--- src/rtl/dsp_nco_pkg.sv ---
// Shared types and constants for the NCO phase front end.
// Optional dither is enabled by defining DSP_NCO_DITHER_EN.
package dsp_nco_pkg;

  typedef enum logic {
    IDLE    = 1'b0,
    PENDING = 1'b1
  } nco_state_e;

  localparam int unsigned DEF_PHASE_WIDTH = 32;
  localparam int unsigned DEF_ADDR_WIDTH  = 10;

  // Galois LFSR, polynomial x^16+x^14+x^13+x^11+1 in right-shift form
  localparam logic [15:0] LFSR_SEED = 16'hACE1;
  localparam logic [15:0] LFSR_TAPS = 16'hB400;

  // Dither width stays strictly below the address LSB weight
  function automatic int unsigned dither_bits(int unsigned pw, int unsigned aw);
    int unsigned room;
    room = pw - aw - 1;
    return (room < 16) ? room : 16;
  endfunction

endpackage

--- src/rtl/dsp_nco_lfsr.sv ---
// 16-bit Galois LFSR used as the phase dither source.
// Only instantiated when DSP_NCO_DITHER_EN is defined.
module dsp_nco_lfsr
  import dsp_nco_pkg::*;
(
  input  logic        clk,
  input  logic        rst,
  input  logic        en,
  input  logic [15:0] seed,
  output logic [15:0] state
);

  logic [15:0] lfsr_q;
  logic [15:0] lfsr_d;

  // Next LFSR value: shift right, fold taps in when the output bit is set
  always_comb begin
    lfsr_d = lfsr_q;
    if (en) begin
      lfsr_d = {1'b0, lfsr_q[15:1]} ^ (lfsr_q[0] ? LFSR_TAPS : '0);
    end
  end

  // LFSR register, reloaded with the seed on reset
  always_ff @(posedge clk) begin
    if (rst) lfsr_q <= seed;
    else     lfsr_q <= lfsr_d;
  end

  assign state = lfsr_q;

endmodule

--- src/rtl/dsp_nco_phase_gen.sv ---
// NCO phase accumulator: FCW integration, phase offset, truncated ROM
// address, immediate or wrap-aligned FCW updates, synchronous clear.
// Define DSP_NCO_DITHER_EN to add LFSR dither below the address LSB.
module dsp_nco_phase_gen
  import dsp_nco_pkg::*;
#(
  parameter int unsigned PHASE_WIDTH = DEF_PHASE_WIDTH,
  parameter int unsigned ADDR_WIDTH  = DEF_ADDR_WIDTH
) (
  input  logic                   clk,
  input  logic                   rst,
  input  logic                   en,
  input  logic                   sync_clr,
  input  logic [PHASE_WIDTH-1:0] fcw_data,
  input  logic                   fcw_mode,
  input  logic                   fcw_valid,
  output logic                   fcw_ready,
  input  logic [PHASE_WIDTH-1:0] poff,
  output logic [ADDR_WIDTH-1:0]  addr,
  output logic                   addr_valid,
  output logic                   wrap
);

  nco_state_e             state_q, state_d;
  logic [PHASE_WIDTH-1:0] acc_q, acc_d;
  logic [PHASE_WIDTH-1:0] fcw_act_q, fcw_act_d;
  logic [PHASE_WIDTH-1:0] fcw_pend_q, fcw_pend_d;
  logic [ADDR_WIDTH-1:0]  addr_q, addr_d;
  logic                   addr_valid_q, addr_valid_d;
  logic                   wrap_q, wrap_d;

  logic [PHASE_WIDTH:0]   acc_sum;
  logic [PHASE_WIDTH-1:0] phase_sum;
  logic [PHASE_WIDTH-1:0] dither_ext;

`ifdef DSP_NCO_DITHER_EN
  localparam int unsigned DITHER_W    = dither_bits(PHASE_WIDTH, ADDR_WIDTH);
  localparam logic [15:0] DITHER_MASK = 16'hFFFF >> (16 - DITHER_W);

  logic [15:0] lfsr_state;

  dsp_nco_lfsr u_lfsr (
    .clk   (clk),
    .rst   (rst),
    .en    (en),
    .seed  (LFSR_SEED),
    .state (lfsr_state)
  );

  assign dither_ext = PHASE_WIDTH'(lfsr_state & DITHER_MASK);
`else
  assign dither_ext = '0;
`endif

  assign fcw_ready = (state_q == IDLE);

  // Next-state: FCW handshake, deferred release, accumulator and outputs
  always_comb begin
    acc_sum   = {1'b0, acc_q} + {1'b0, fcw_act_q};
    phase_sum = acc_q + poff + dither_ext;

    state_d      = state_q;
    acc_d        = acc_q;
    fcw_act_d    = fcw_act_q;
    fcw_pend_d   = fcw_pend_q;
    addr_d       = addr_q;
    addr_valid_d = 1'b0;
    wrap_d       = 1'b0;

    // Transfer is only possible in IDLE, so it never collides with a release
    if (fcw_valid && (state_q == IDLE)) begin
      if (!fcw_mode) begin
        fcw_act_d = fcw_data;
      end else begin
        fcw_pend_d = fcw_data;
        state_d    = PENDING;
      end
    end

    if ((state_q == PENDING) && (sync_clr || (en && acc_sum[PHASE_WIDTH]))) begin
      fcw_act_d = fcw_pend_q;
      state_d   = IDLE;
    end

    if (sync_clr) begin
      acc_d = '0;
    end else if (en) begin
      acc_d        = acc_sum[PHASE_WIDTH-1:0];
      wrap_d       = acc_sum[PHASE_WIDTH];
      addr_d       = ADDR_WIDTH'(phase_sum >> (PHASE_WIDTH - ADDR_WIDTH));
      addr_valid_d = 1'b1;
    end
  end

  // State and output registers
  always_ff @(posedge clk) begin
    if (rst) begin
      state_q      <= IDLE;
      acc_q        <= '0;
      fcw_act_q    <= '0;
      fcw_pend_q   <= '0;
      addr_q       <= '0;
      addr_valid_q <= 1'b0;
      wrap_q       <= 1'b0;
    end else begin
      state_q      <= state_d;
      acc_q        <= acc_d;
      fcw_act_q    <= fcw_act_d;
      fcw_pend_q   <= fcw_pend_d;
      addr_q       <= addr_d;
      addr_valid_q <= addr_valid_d;
      wrap_q       <= wrap_d;
    end
  end

  assign addr       = addr_q;
  assign addr_valid = addr_valid_q;
  assign wrap       = wrap_q;

endmodule

--- config.mk ---
export PLATFORM = asap7
export DESIGN_NAME = dsp_nco_phase_gen
export DESIGN_NICKNAME = d
export VERILOG_FILES = /design/src/rtl/dsp_nco_pkg.sv /design/src/rtl/dsp_nco_lfsr.sv /design/src/rtl/dsp_nco_phase_gen.sv
export SDC_FILE = /design/constraint.sdc
export NUM_CORES = 1
export LEC_CHECK = 0
export ABC_CLOCK_PERIOD_IN_PS = 1260
export BUFFER_PORTS_ARGS = -buffer_cell BUFx2_ASAP7_75t_R
export CAP_MARGIN = 20
export CORE_MARGIN = 1
export CORE_UTILIZATION = 48
export CORNER = WC
export DETAILED_ROUTE_END_ITERATION = 6
export PLACE_DENSITY = 0.76
export SYNTH_ARGS = -nofsm -noshare
export SYNTH_HDL_FRONTEND = slang
export SYNTH_SLANG_ARGS = --single-unit
--- constraint.sdc ---
# times in ps, capacitances in fF
create_clock -name clk -period 1260 [get_ports clk]
set_clock_uncertainty 5 [all_clocks]
set_input_delay 126 -clock clk [delete_from_list [all_inputs] [get_ports clk]]
set_output_delay 126 -clock clk [all_outputs]
set_load 1 [all_outputs]
Word level (Yosys, flattened, before mapping)
Index checks and enable logic that the tools add are counted.
{ "classes": {"n_addsub": 2, "eq_ne": 1, "mux": 4, "bitwise": 3, "n_reduce_logical": 11} }
{ "op_table": {"columns": ["cell", "count"], "rows": [
  ["two-way mux 32 bit", 3],
  ["adder 32 x 32 -> 33 bit", 1],
  ["adder 32 bit", 1],
  ["AND reduction 2 bit", 3],
  ["OR reduction 2 bit", 2],
  ["logical AND 1 bit", 3],
  ["inverter 1 bit", 3],
  ["OR reduction 3 bit", 1],
  ["inequality test 2 x 1 -> 1 bit, second input constant", 1],
  ["nonzero test 2 bit", 1],
  ["logical OR 1 bit", 1],
  ["two-way mux 1 bit", 1]
]} }
{ "totals": {"register_bits": 109, "in_bits": 70, "output_inout_bits": 13, "word_cells": 28} }

Depth between registers and ports, before layout
Gate-level depths: netlist (run 1).
{ "logic_depth": {"word_depth": 6, "ltp_mapped": 13, "depth_no_buf": 12} }

Worst setup path after synthesis (run 1)
OpenSTA, ideal clock, no wires.
{ "synth_path": {"path_kind": "flip-flop to flip-flop", "startpoint": "register acc_q[0]", "endpoint": "register fcw_act_q[21]", "setup_ps": 9.2, "arrival_ps": 660.3, "required_time_ps": 1245.8, "path_slack_ps": 585.5, "stages_incl_launch_ff": 14, "n_path_buf": 1, "synth_period_minus_slack_ps": 674.5, "path_cell_list": "DFFHQNx1 NOR2x1 FAx1 MAJx2 OR4x1 AOI211x1 OA31x2 AND3x1 OR2x2 AO21x2 AOI22x1 BUFx6f OA211x2 OA21x2"} }
{ "synth_via": {"elab_chain_cells": 6, "elab_cells_between_ends": 8, "cone_classes": "add/sub: 1; eq/ne: 1; mux: 1; reduce/logical: 5"} }
{ "synth_lines": {"columns": ["item", "line_no", "rtl"], "rows": [
  ["from (decl)", "dsp_nco_phase_gen.sv:25", "logic [PHASE_WIDTH-1:0] acc_q, acc_d;"],
  ["from (signal assigned)", "dsp_nco_phase_gen.sv:99", "acc_q <= '0;"],
  ["from (signal assigned)", "dsp_nco_phase_gen.sv:107", "acc_q <= acc_d;"],
  ["adder 32 x 32 -> 33 bit (*)", "dsp_nco_phase_gen.sv:59", "acc_sum = {1'b0, acc_q} + {1'b0, fcw_act_q};"],
  ["logical AND 1 bit (*)", "dsp_nco_phase_gen.sv:80", "if ((state_q == PENDING) && (sync_clr || (en && acc_sum[PHASE_WIDTH]))) begin"],
  ["logical OR 1 bit (*)", "dsp_nco_phase_gen.sv:80", null],
  ["logical AND 1 bit (*)", "dsp_nco_phase_gen.sv:80", null],
  ["inequality test 2 x 1 -> 1 bit (no line) / nonzero test 2 bit (equally long branches)", null, null],
  ["AND reduction 2 bit (no line)", null, null],
  ["to (signal assigned)", "dsp_nco_phase_gen.sv:108", "fcw_act_q <= fcw_act_d;"],
  ["to (decl)", "dsp_nco_phase_gen.sv:26", "logic [PHASE_WIDTH-1:0] fcw_act_q, fcw_act_d;"]
]} }
Mark *: on every way between the ends. The rest lies on a longest branch, timed or not.
A chain may end at the register's enable or synchronous reset.

Worst setup path after layout (run 1)
{ "layout_path": {"startpoint": "register acc_q[1]", "endpoint": "register fcw_act_q[8]"} }
The elaborated chain is that of the path after synthesis.

==> results.yml, run 1 <==
sta:
  fin_ws_ps: 396
  grt_setup_unrepaired: "false"
  worst_pin_slew_ps: 244
  setup_tns_ps: 0
  slew_headroom_pct: 23.7
  timing.fmax_mhz: 1160
  drv_slew: 0
  setup_viol_count_final: 0
  finalHoldViolCount: 0
  period_needed_ps: 864
  post-route-period-util_pct: 68.6
grt:
  grt_start_max_net_pins: 65
  grt_util_all_layers_pct: 8.05
  grt_overflow: 0
  grt_pass1_vias: 7703
  grt_first_pass_wirelength_um: 3530
place:
  dpl.cell_count: 1133
  pre_cts_ws_ps: 422
  placement.io_buffers: 82
  dp_hpwl_um: 1690
  globalplace.congestion: 0.537
floorplanning:
  die_height_um: 18.2
  io_pins: 83
  die_x_um: 18.2
  floorplan.initialDensity_pct: 49.1
  std_cell_rows: 59
  fp.dieArea_um2: 332
  core_region_area_um2: 257
run:
  max_cap_violations: 0
routing:
  post_drt_wl_per_cell_um: 1.89
  drt_first_pass_iters: 4
  drcViolationCount: 0
  route.layer.m2.wl_um: 974
  antenna_violating_nets_post_route: 0
  drt_iter0_markers: 258
  drt-vias-per-instance: 7.39
  finalWirelength_um: 2170
  vias: 8486
  routed-wl-m4_um: 160
  detailroute.wirelength.m3_um: 978
final_layout:
  diodes: 0
  utilization_pct: 50.8
  final-seq-area_um2: 31.8
  area_of_the_multi_input_gates_um2: 82.7
  layout.nets: 1097
  stdcell_count: 1149
  areaGrowthSynthToFinish_pct: 3.55
  filler_cell_count: 1277
  final_layout_size_suffix_gt1_share_pct: 49.8
logic_synthesis:
  yosys.cell_types.count: 39
  yosysSeqAreaShare_pct: 25.2
  synth_top_cells_by_count: "DFFHQNx1 (109), NAND2x1 (97), BUFx2 (85), OA211x2 (85), OA21x2 (79)"
  synth_ff_type: "DFFHQNx1"
  synth-seq-cells: 109
  synthDominantAreaCellType: "DFFHQNx1"
  synth_most_common_cell: "DFFHQNx1"
  synth-async-reset-ratio_pct: 0
  syn-num-nets: 1103
  synth.yosys.warnings: 1
  synth_area_um2: 126
  synth.avg_cell_area_um2: 0.122
  synthTopCellsByArea: "DFFHQNx1 (25%), OA211x2 (7.9%), XNOR2x2 (7.5%)"
  syn_inst: 1032
  synth_top_area_share_pct: 25.2
clock_network:
  cts_num_sinks: 109
  numCtsBuffers: 9
  cts_max_path_buffers: 2
  h_tree_levels: 3
  post_cts_resized: 0
  cts_setup_buffers: 0
  ctsRootBufferMaster: "BUFx4"
  cts_hold_buffers: 0
  clkLatencyLatePin_ps: 104
  cts_tree: "done"
  worst_setup_hold_path_clk_slew_ps: 54
worst_setup_path:
  setup.reg_to_reg.worst_slack_ps: 396
  setup.worst_path.start_class: "register"
  cp.required_ps: 1357
  critical_path_peak_fanout: 51
  worst-endpoint-arrival_ps: 961
  critPathCaptureType: "register"
  crit_type: "register to register"
min_path:
  worstHoldPathType: "input pin to register"
outcome:
  run_status: "complete, no violations"
power_and_ir_drop:
  cellPowerDensity_nw_per_um2: 1500
  power.static_leakage_nw: 1700
  irDropWorstVdd_uv: 644
-- metal layers --
layer | part of all wire (%) | track usage [%]
M7 | 0 | 0
M6 | 0 | 0
M5 | 2.8 | 2.21
M4 | 7.4 | 1.81
M3 | 45 | 14.9
M2 | 45 | 20.6
-- report_power, final --
group / internal (mW) / leakage [nW] / total, mW / switching [mW]
Sequential: 0.0867 / 291 / 0.0941 / 0.00710
Clock: 0.0254 / 45.8 / 0.0560 / 0.0305
Combinational: 0.0256 / 1370 / 0.0462 / 0.0192
-- critical path: stages, from the launching register on --
cell and delay [ps]:
DFFHQNx1 95, INVx1 48, FAx1 50, MAJx2 56
OR4x1 70, AOI211x1 36, OA31x2 57, AND3x1 39
OR2x2 32, AO21x2 36, AOI22x1 58, BUFx3 112
OA211x2 106, OA21x2 39
-- registers in the layout (all words and copies together) (netlist names) --
| register | flops |
|---|---|
| fcw_pend_q | 32 |
| addr_valid | 1 |
| addr | 10 |
| fcw_act_q | 32 |
| state_q | 1 |
| acc_q | 32 |
| wrap | 1 |
-- through the flow --
stage	instance area [µm²]	hold WS, ps	power [mW]
final	131	42.4	0.196
after global routing	131	33.3	0.202
after CTS	131	37.9	0.197
after detailed placement	128	88.6	0.144
after global placement	128	85.9	0.143
after floorplan	126	89.3	0.139
-- cells in the final DEF, fill, tap and decap left out, drive strengths merged, types with 12 or more instances in the layout --
master	instances
AND4	12
AND2	55
NOR2	45
MAJ	48
OA211	85
XNOR2	61
AND3	42
OA21	79
DFFHQN	109
NAND2	97
BUF	99
OR2	29
AOI21	24
INV	78
OR3	14
XOR2	40
AO21	52
-- area by class of cell --
type / count / share of cell area, %
clock inverter: 5 / 0.893
sequential: 109 / 24.3
inverter: 76 / 2.55
tap: 118 / 2.63
multi-input combinational: 742 / 63.2
timing repair buffer: 88 / 4.98
clock buffer: 11 / 1.37
-- worst paths after layout --
path                               from                         to  cells after the start
setup reg to reg  acc_q[1]$_SDFFE_PP0P_  fcw_act_q[8]$_SDFFE_PP0P_                     13
hold reg to reg    state_q$_SDFFE_PP0P_       state_q$_SDFFE_PP0P_                      1
hold / removal                      rst       state_q$_SDFFE_PP0P_                      2
setup / recovery  acc_q[1]$_SDFFE_PP0P_  fcw_act_q[8]$_SDFFE_PP0P_                     13
-- logic make-up after synthesis --
kind of cell | Yosys count | share of synthesized area, %
fa+ha+maj | 49 | 5.15
buf+inv | 181 | 9.32
flops | 109 | 25.2
compound gates | 287 | 25.9
simple gates | 305 | 21.6
xor+xnor | 101 | 12.9
No activity file was read; power rests on OpenSTA's default activity.
==> inputs of run 2 (changes only) <==
--- a/config.mk
+++ b/config.mk
@@ -5,7 +5,7 @@
 export SDC_FILE = /design/constraint.sdc
 export NUM_CORES = 1
 export LEC_CHECK = 0
-export ABC_CLOCK_PERIOD_IN_PS = 1260
+export ABC_CLOCK_PERIOD_IN_PS = 846
 export BUFFER_PORTS_ARGS = -buffer_cell BUFx2_ASAP7_75t_R
 export CAP_MARGIN = 20
 export CORE_MARGIN = 1
==> constraint.sdc (replaced) <==
# times in ps, capacitances in fF
create_clock -name clk -period 846 [get_ports clk]
set_clock_uncertainty 5 [all_clocks]
set_input_delay 84.6 -clock clk [delete_from_list [all_inputs] [get_ports clk]]
set_output_delay 84.6 -clock clk [all_outputs]
set_load 1 [all_outputs]
==> run 2 against run 1 <==
Effect of this change: combinational power up 48%; sequential share of layout area about the same; utilization about the same; wire length down 1.3%; highest routed layer unchanged.
==> results.yml, run 2 (synthesized netlist as in run 1, its figures left out) <==
sta:
  slew_headroom_pct: 31.0
  setup_tns_ps: 0
  period_needed_ps: 774
  timing.fmax_mhz: 1290
  finalHoldViolCount: 0
  worst_pin_slew_ps: 221
  post-route-period-util_pct: 91.5
  fin_ws_ps: 71.5
  drv_slew: 0
  grt_setup_unrepaired: "false"
  setup_viol_count_final: 0
place:
  placement.io_buffers: 82
  pre_cts_ws_ps: 81.5
  dp_hpwl_um: 1700
  globalplace.congestion: 0.541
  placedInstanceArea_um2: 128
min_path:
  worst_hold_path.num_cells: 2
  hold_start: "fcw_data[5]"
  worstHoldPathType: "input pin to register"
  min_to: "fcw_pend_q[5]$_SDFFE_PP0P_"
clock_network:
  cts_setup_buffers: 0
  ctsRootBufferMaster: "BUFx4"
  post_cts_resized: 0
  h_tree_levels: 3
  clkLatencyLatePin_ps: 103
  numCtsBuffers: 9
  cts_num_sinks: 109
  cts_max_path_buffers: 2
  cts_tree: "done"
  worst_setup_hold_path_clk_slew_ps: 52
final_layout:
  filler_cell_count: 1336
  most_frequent_standard_cell_in_the_layout_excluding_fill_and_tap_cells: "DFFHQNx1"
  areaGrowthSynthToFinish_pct: 3.56
  final_layout_size_suffix_gt1_share_pct: 50.1
  stdcell_area_um2: 131
  diodes: 0
  final_cell_mix: "DFFHQNx1 (109), NAND2x1 (97), BUFx2 (89), OA211x2 (85), OA21x2 (79)"
  layout.nets: 1104
  reg.largest.list: "acc_q: 32 flops, fcw_act_q: 32 flops, fcw_pend_q: 32 flops"
  utilization_pct: 50.8
grt:
  grt_pass1_vias: 7613
  grt_first_pass_wirelength_um: 3510
  grt_overflow: 0
  grt_util_all_layers_pct: 7.97
  grt_start_max_net_pins: 66
routing:
  finalWirelength_um: 2150
  drt_iter0_markers: 158
  drt_first_pass_iters: 2
  antenna_violating_nets_post_route: 0
  drt-vias-per-instance: 7.30
  post_drt_wl_per_cell_um: 1.86
  drcViolationCount: 0
  vias: 8435
power_and_ir_drop:
  cellPowerDensity_nw_per_um2: 2170
  power.static_leakage_nw: 1710
  irDropWorstVdd_uv: 953
floorplanning:
  core_region_area_um2: 257
  die_height_um: 18.2
  io_pins: 83
  die_x_um: 18.2
  fp.dieArea_um2: 332
  floorplan.initialDensity_pct: 49.1
  std_cell_rows: 59
outcome:
  run_status: "complete, no violations"
worst_setup_path:
  timing.critical_path.buf_inv: 1
  critPathCaptureType: "register"
  path_delay_family: "compound AO/OA/AOI/OAI gates"
  cp.required_ps: 919
  worst_r2r_startpoint: "acc_q[0]$_SDFFE_PP0P_"
  rr_worst_depth: 13
  reg2reg_to: "fcw_act_q[20]$_SDFFE_PP0P_"
  critical_path_peak_fanout: 13
  worst-endpoint-arrival_ps: 848
  slowest_stage: "DFFHQNx1"
  crit_type: "register to register"
  setup.worst_path.start_class: "register"
  setup.worst_path.start: "acc_q[0]$_SDFFE_PP0P_"
  timing.critical_path.slowest_cell_delay_ps: 114
  setup.reg_to_reg.worst_slack_ps: 72
  crit_path_cell_trace: "NOR2x1, FAx1, MAJx2, OR4x1, AOI211x1, OA31x2, AND3x1, OR2x2, AO21x2, AOI22x1, BUFx2, OA211x2, OA21x2"
  timing.critical_path.depth: 13
run:
  max_cap_violations: 0
[run 2: cell count changes in the layout (fill, tap and decap cells not counted), sizes merged]
| cell | previous run | this run |
|---|---|---|
| BUF | 99 | 107 |
| CKINVDC | 3 | 1 |
| INV | 78 | 79 |
[run 2: stage by stage]
step | total power [mW] | cells | hold WS, ps
final | 0.283 | 1156 | 20.6
after global routing | 0.292 | 1156 | 11.9
after CTS | 0.284 | 1155 | 0.146
after detailed placement | 0.213 | 1139 | 87.4
after global placement | 0.213 | 1139 | 86.1
after floorplan | 0.206 | 1032 | 72.6
[run 2: worst max-delay path by stage]
stage | slack [ps] | endpoint
5_1_grt | 41 | fcw_act_q[21]$_SDFFE_PP0P_
2_1_floorplan | 172 | fcw_act_q[21]$_SDFFE_PP0P_
3_5_place_dp | 82 | fcw_act_q[20]$_SDFFE_PP0P_
4_1_cts | 69 | fcw_act_q[20]$_SDFFE_PP0P_
6_report | 72 | fcw_act_q[20]$_SDFFE_PP0P_
3_3_place_gp | 93 | fcw_act_q[20]$_SDFFE_PP0P_
[run 2: timing repair]
action | 4_1_cts | 5_1_grt
endpoints found under the hold margin | 0 | 1
hold buffers | 0 | 1
setup endpoints to repair | 0 | 0
[run 2: report_power, final]
part,leakage [nW],internal (mW),switching (mW)
Combinational,1380,0.0384,0.0288
Sequential,291,0.129,0.0105
Clock,37.7,0.0325,0.0421
Total,1710,0.200,0.0814
[run 2: cell type report]
type	count	area (µm²)	share of cell area, %
repair buffers	95	7.19	5.50
clock inverters	4	0.612	0.469
clock buffers	12	1.68	1.28
multi-input cells	742	82.7	63.2
inverters	76	3.34	2.55
flip-flops and latches	109	31.8	24.3
well taps	118	3.44	2.63
[run 2: metal layers]
layer	up-vias	wire length [µm]	track usage [%]
M5	0	55	1.85
M7	-	0	0
M2	4557	993	21.1
M3	334	954	14.5
M1	3485	-	-
M4	59	143	1.67
M6	0	0	0
==> inputs of run 3 (changes only) <==
--- a/config.mk
+++ b/config.mk
@@ -8,11 +8,12 @@
 export ABC_CLOCK_PERIOD_IN_PS = 846
 export BUFFER_PORTS_ARGS = -buffer_cell BUFx2_ASAP7_75t_R
 export CAP_MARGIN = 20
+export CORE_ASPECT_RATIO = 0.9
 export CORE_MARGIN = 1
-export CORE_UTILIZATION = 48
+export CORE_UTILIZATION = 55
 export CORNER = WC
 export DETAILED_ROUTE_END_ITERATION = 6
-export PLACE_DENSITY = 0.76
+export PLACE_DENSITY_LB_ADDON = 0.25
 export SYNTH_ARGS = -nofsm -noshare
 export SYNTH_HDL_FRONTEND = slang
 export SYNTH_SLANG_ARGS = --single-unit
==> run 3 against run 2 <==
Effect of this change: utilization up 7.4 points; clock power fell by 3.8%; cell area decreased by 0.31%; clock-buffer cell count down 2; combinational power about the same; first-iteration DRC count up 7.0%; sequential share of layout area is 0.076 points higher; worst setup slack better by 41 ps; wire length increased by 2.9%; cell count is 1.6% lower; fmax increased by 5.5%.
==> results.yml, run 3 (synthesized netlist as in run 1, its figures left out) <==
routing:
  post_drt_wl_per_cell_um: 1.94
  route.layer.m2.wl_um: 1060
  antenna_violating_nets_post_route: 0
  drt_iter0_markers: 169
  vias: 8568
  routed-wl-m4_um: 155
  finalWirelength_um: 2210
  drcViolationCount: 0
  detailroute.wirelength.m3_um: 935
  drt-vias-per-instance: 7.54
  drt_first_pass_iters: 3
clock_network:
  clkLatencyLatePin_ps: 107
  cts_tree: "done"
  cts_num_sinks: 109
  h_tree_levels: 3
  ctsRootBufferMaster: "BUFx4"
  cts_max_path_buffers: 2
  numCtsBuffers: 9
  post_cts_resized: 0
  worst_setup_hold_path_clk_slew_ps: 58
run:
  max_cap_violations: 0
final_layout:
  stdcell_area_um2: 130
  diodes: 0
  final_cell_mix: "DFFHQNx1 (109), NAND2x1 (97), OA211x2 (85), BUFx2 (85), OA21x2 (79)"
  most_frequent_standard_cell_in_the_layout_excluding_fill_and_tap_cells: "DFFHQNx1"
  reg.largest.list: "acc_q: 32 flops, fcw_act_q: 32 flops, fcw_pend_q: 32 flops"
  filler_cell_count: 1175
  layout.nets: 1099
  areaGrowthSynthToFinish_pct: 3.24
  utilization_pct: 58.3
  final_layout_size_suffix_gt1_share_pct: 49.9
  final-seq-area_um2: 31.8
  area_of_the_multi_input_gates_um2: 82.7
sta:
  worst_pin_slew_ps: 209
  drv_slew: 0
  slew_headroom_pct: 34.8
  finalHoldViolCount: 0
  post-route-period-util_pct: 86.7
  setup_viol_count_final: 0
  grt_setup_unrepaired: "false"
  fin_ws_ps: 112
  hold_slack_ps: 15.0
  setup_tns_ps: 0
  period_needed_ps: 734
  timing.fmax_mhz: 1360
worst_setup_path:
  critPathCaptureType: "register"
  timing.critical_path.buf_inv: 2
  critical_path_peak_fanout: 53
  crit_path_cell_trace: "INVx1, FAx1, MAJx2, OR4x1, AOI211x1, OA31x2, AND3x1, OR2x2, AO21x2, AOI22x1, BUFx6f, OA211x2, OA21x2"
  setup.worst_path.start_class: "register"
  worst-endpoint-arrival_ps: 837
  crit_type: "register to register"
  cp.required_ps: 949
  timing.critical_path.slowest_cell_delay_ps: 95
  path_delay_family: "compound AO/OA/AOI/OAI gates"
  slowest_stage: "DFFHQNx1"
outcome:
  run_status: "complete, no violations"
floorplanning:
  std_cell_rows: 52
  floorplan.initialDensity_pct: 56.4
  core_region_area_um2: 224
  die_height_um: 16.4
  die_x_um: 18.0
  fp.dieArea_um2: 294
  io_pins: 83
power_and_ir_drop:
  irDropWorstVdd_uv: 1050
  power.static_leakage_nw: 1700
  cellPowerDensity_nw_per_um2: 2150
place:
  dp_hpwl_um: 1700
  placement.io_buffers: 82
  globalplace.congestion: 0.545
  pre_cts_ws_ps: 121
  placedInstanceArea_um2: 127
grt:
  grt_start_max_net_pins: 66
  grt_pass1_vias: 7520
  grt_overflow: 0
  grt_first_pass_wirelength_um: 3600
  grt_util_all_layers_pct: 9.26
min_path:
  worstHoldPathType: "input pin to register"
## run 3: final cells by class
class,count,share of cell area [%]
multi-input combinational,742,63.4
sequential,109,24.4
timing repair buffer,90,5.18
inverter,76,2.56
tap,104,2.33
clock inverter,6,1.23
clock buffer,10,0.862
## run 3: power breakdown
part	internal (mW)	switching [mW]	leakage, nW	total [mW]
clock	0.0247	0.0471	34.0	0.0718
sequential	0.129	0.0108	291	0.140
combinational	0.0382	0.0288	1370	0.0684
## run 3: final timing paths
kind,start,to,slack (ps),depth (start not counted)
setup / recovery,acc_q[1]$_SDFFE_PP0P_,fcw_act_q[4]$_SDFFE_PP0P_,112,13
hold / removal,fcw_data[4],fcw_pend_q[4]$_SDFFE_PP0P_,15,2
hold reg to reg,state_q$_SDFFE_PP0P_,state_q$_SDFFE_PP0P_,87,1
setup reg to reg,acc_q[1]$_SDFFE_PP0P_,fcw_act_q[4]$_SDFFE_PP0P_,112,13
## run 3: what timing repair did
| item | CTS | global route |
|---|---|---|
| endpoints found under the hold margin | 1 | 0 |
| setup buffers | 0 | 0 |
| hold buffers | 1 | 0 |
## run 3: routing by layer
layer / track usage, % / vias up / share of wire (%)
M2: 25.4 / 4678 / 48
M6: 0 / 0 / 0
M4: 2.12 / 49 / 7.0
M3: 15.8 / 366 / 42
M1: - / 3475 / -
M7: 0 / - / 0
M5: 2.20 / 0 / 2.5
## run 3: through the flow
stage | total power, mW | std cells
2_1_floorplan | 0.206 | 1032
3_3_place_gp | 0.213 | 1120
3_5_place_dp | 0.213 | 1120
4_1_cts | 0.282 | 1137
5_1_grt | 0.290 | 1137
6_report | 0.280 | 1137
## run 3: worst reg2reg max path, stage by stage (launching register included)
cell	delay [ps]
DFFHQNx1	95
INVx1	47
FAx1	51
MAJx2	56
OR4x1	70
AOI211x1	35
OA31x2	55
AND3x1	38
OR2x2	31
AO21x2	37
AOI22x1	22
BUFx6f	59
OA211x2	99
OA21x2	38
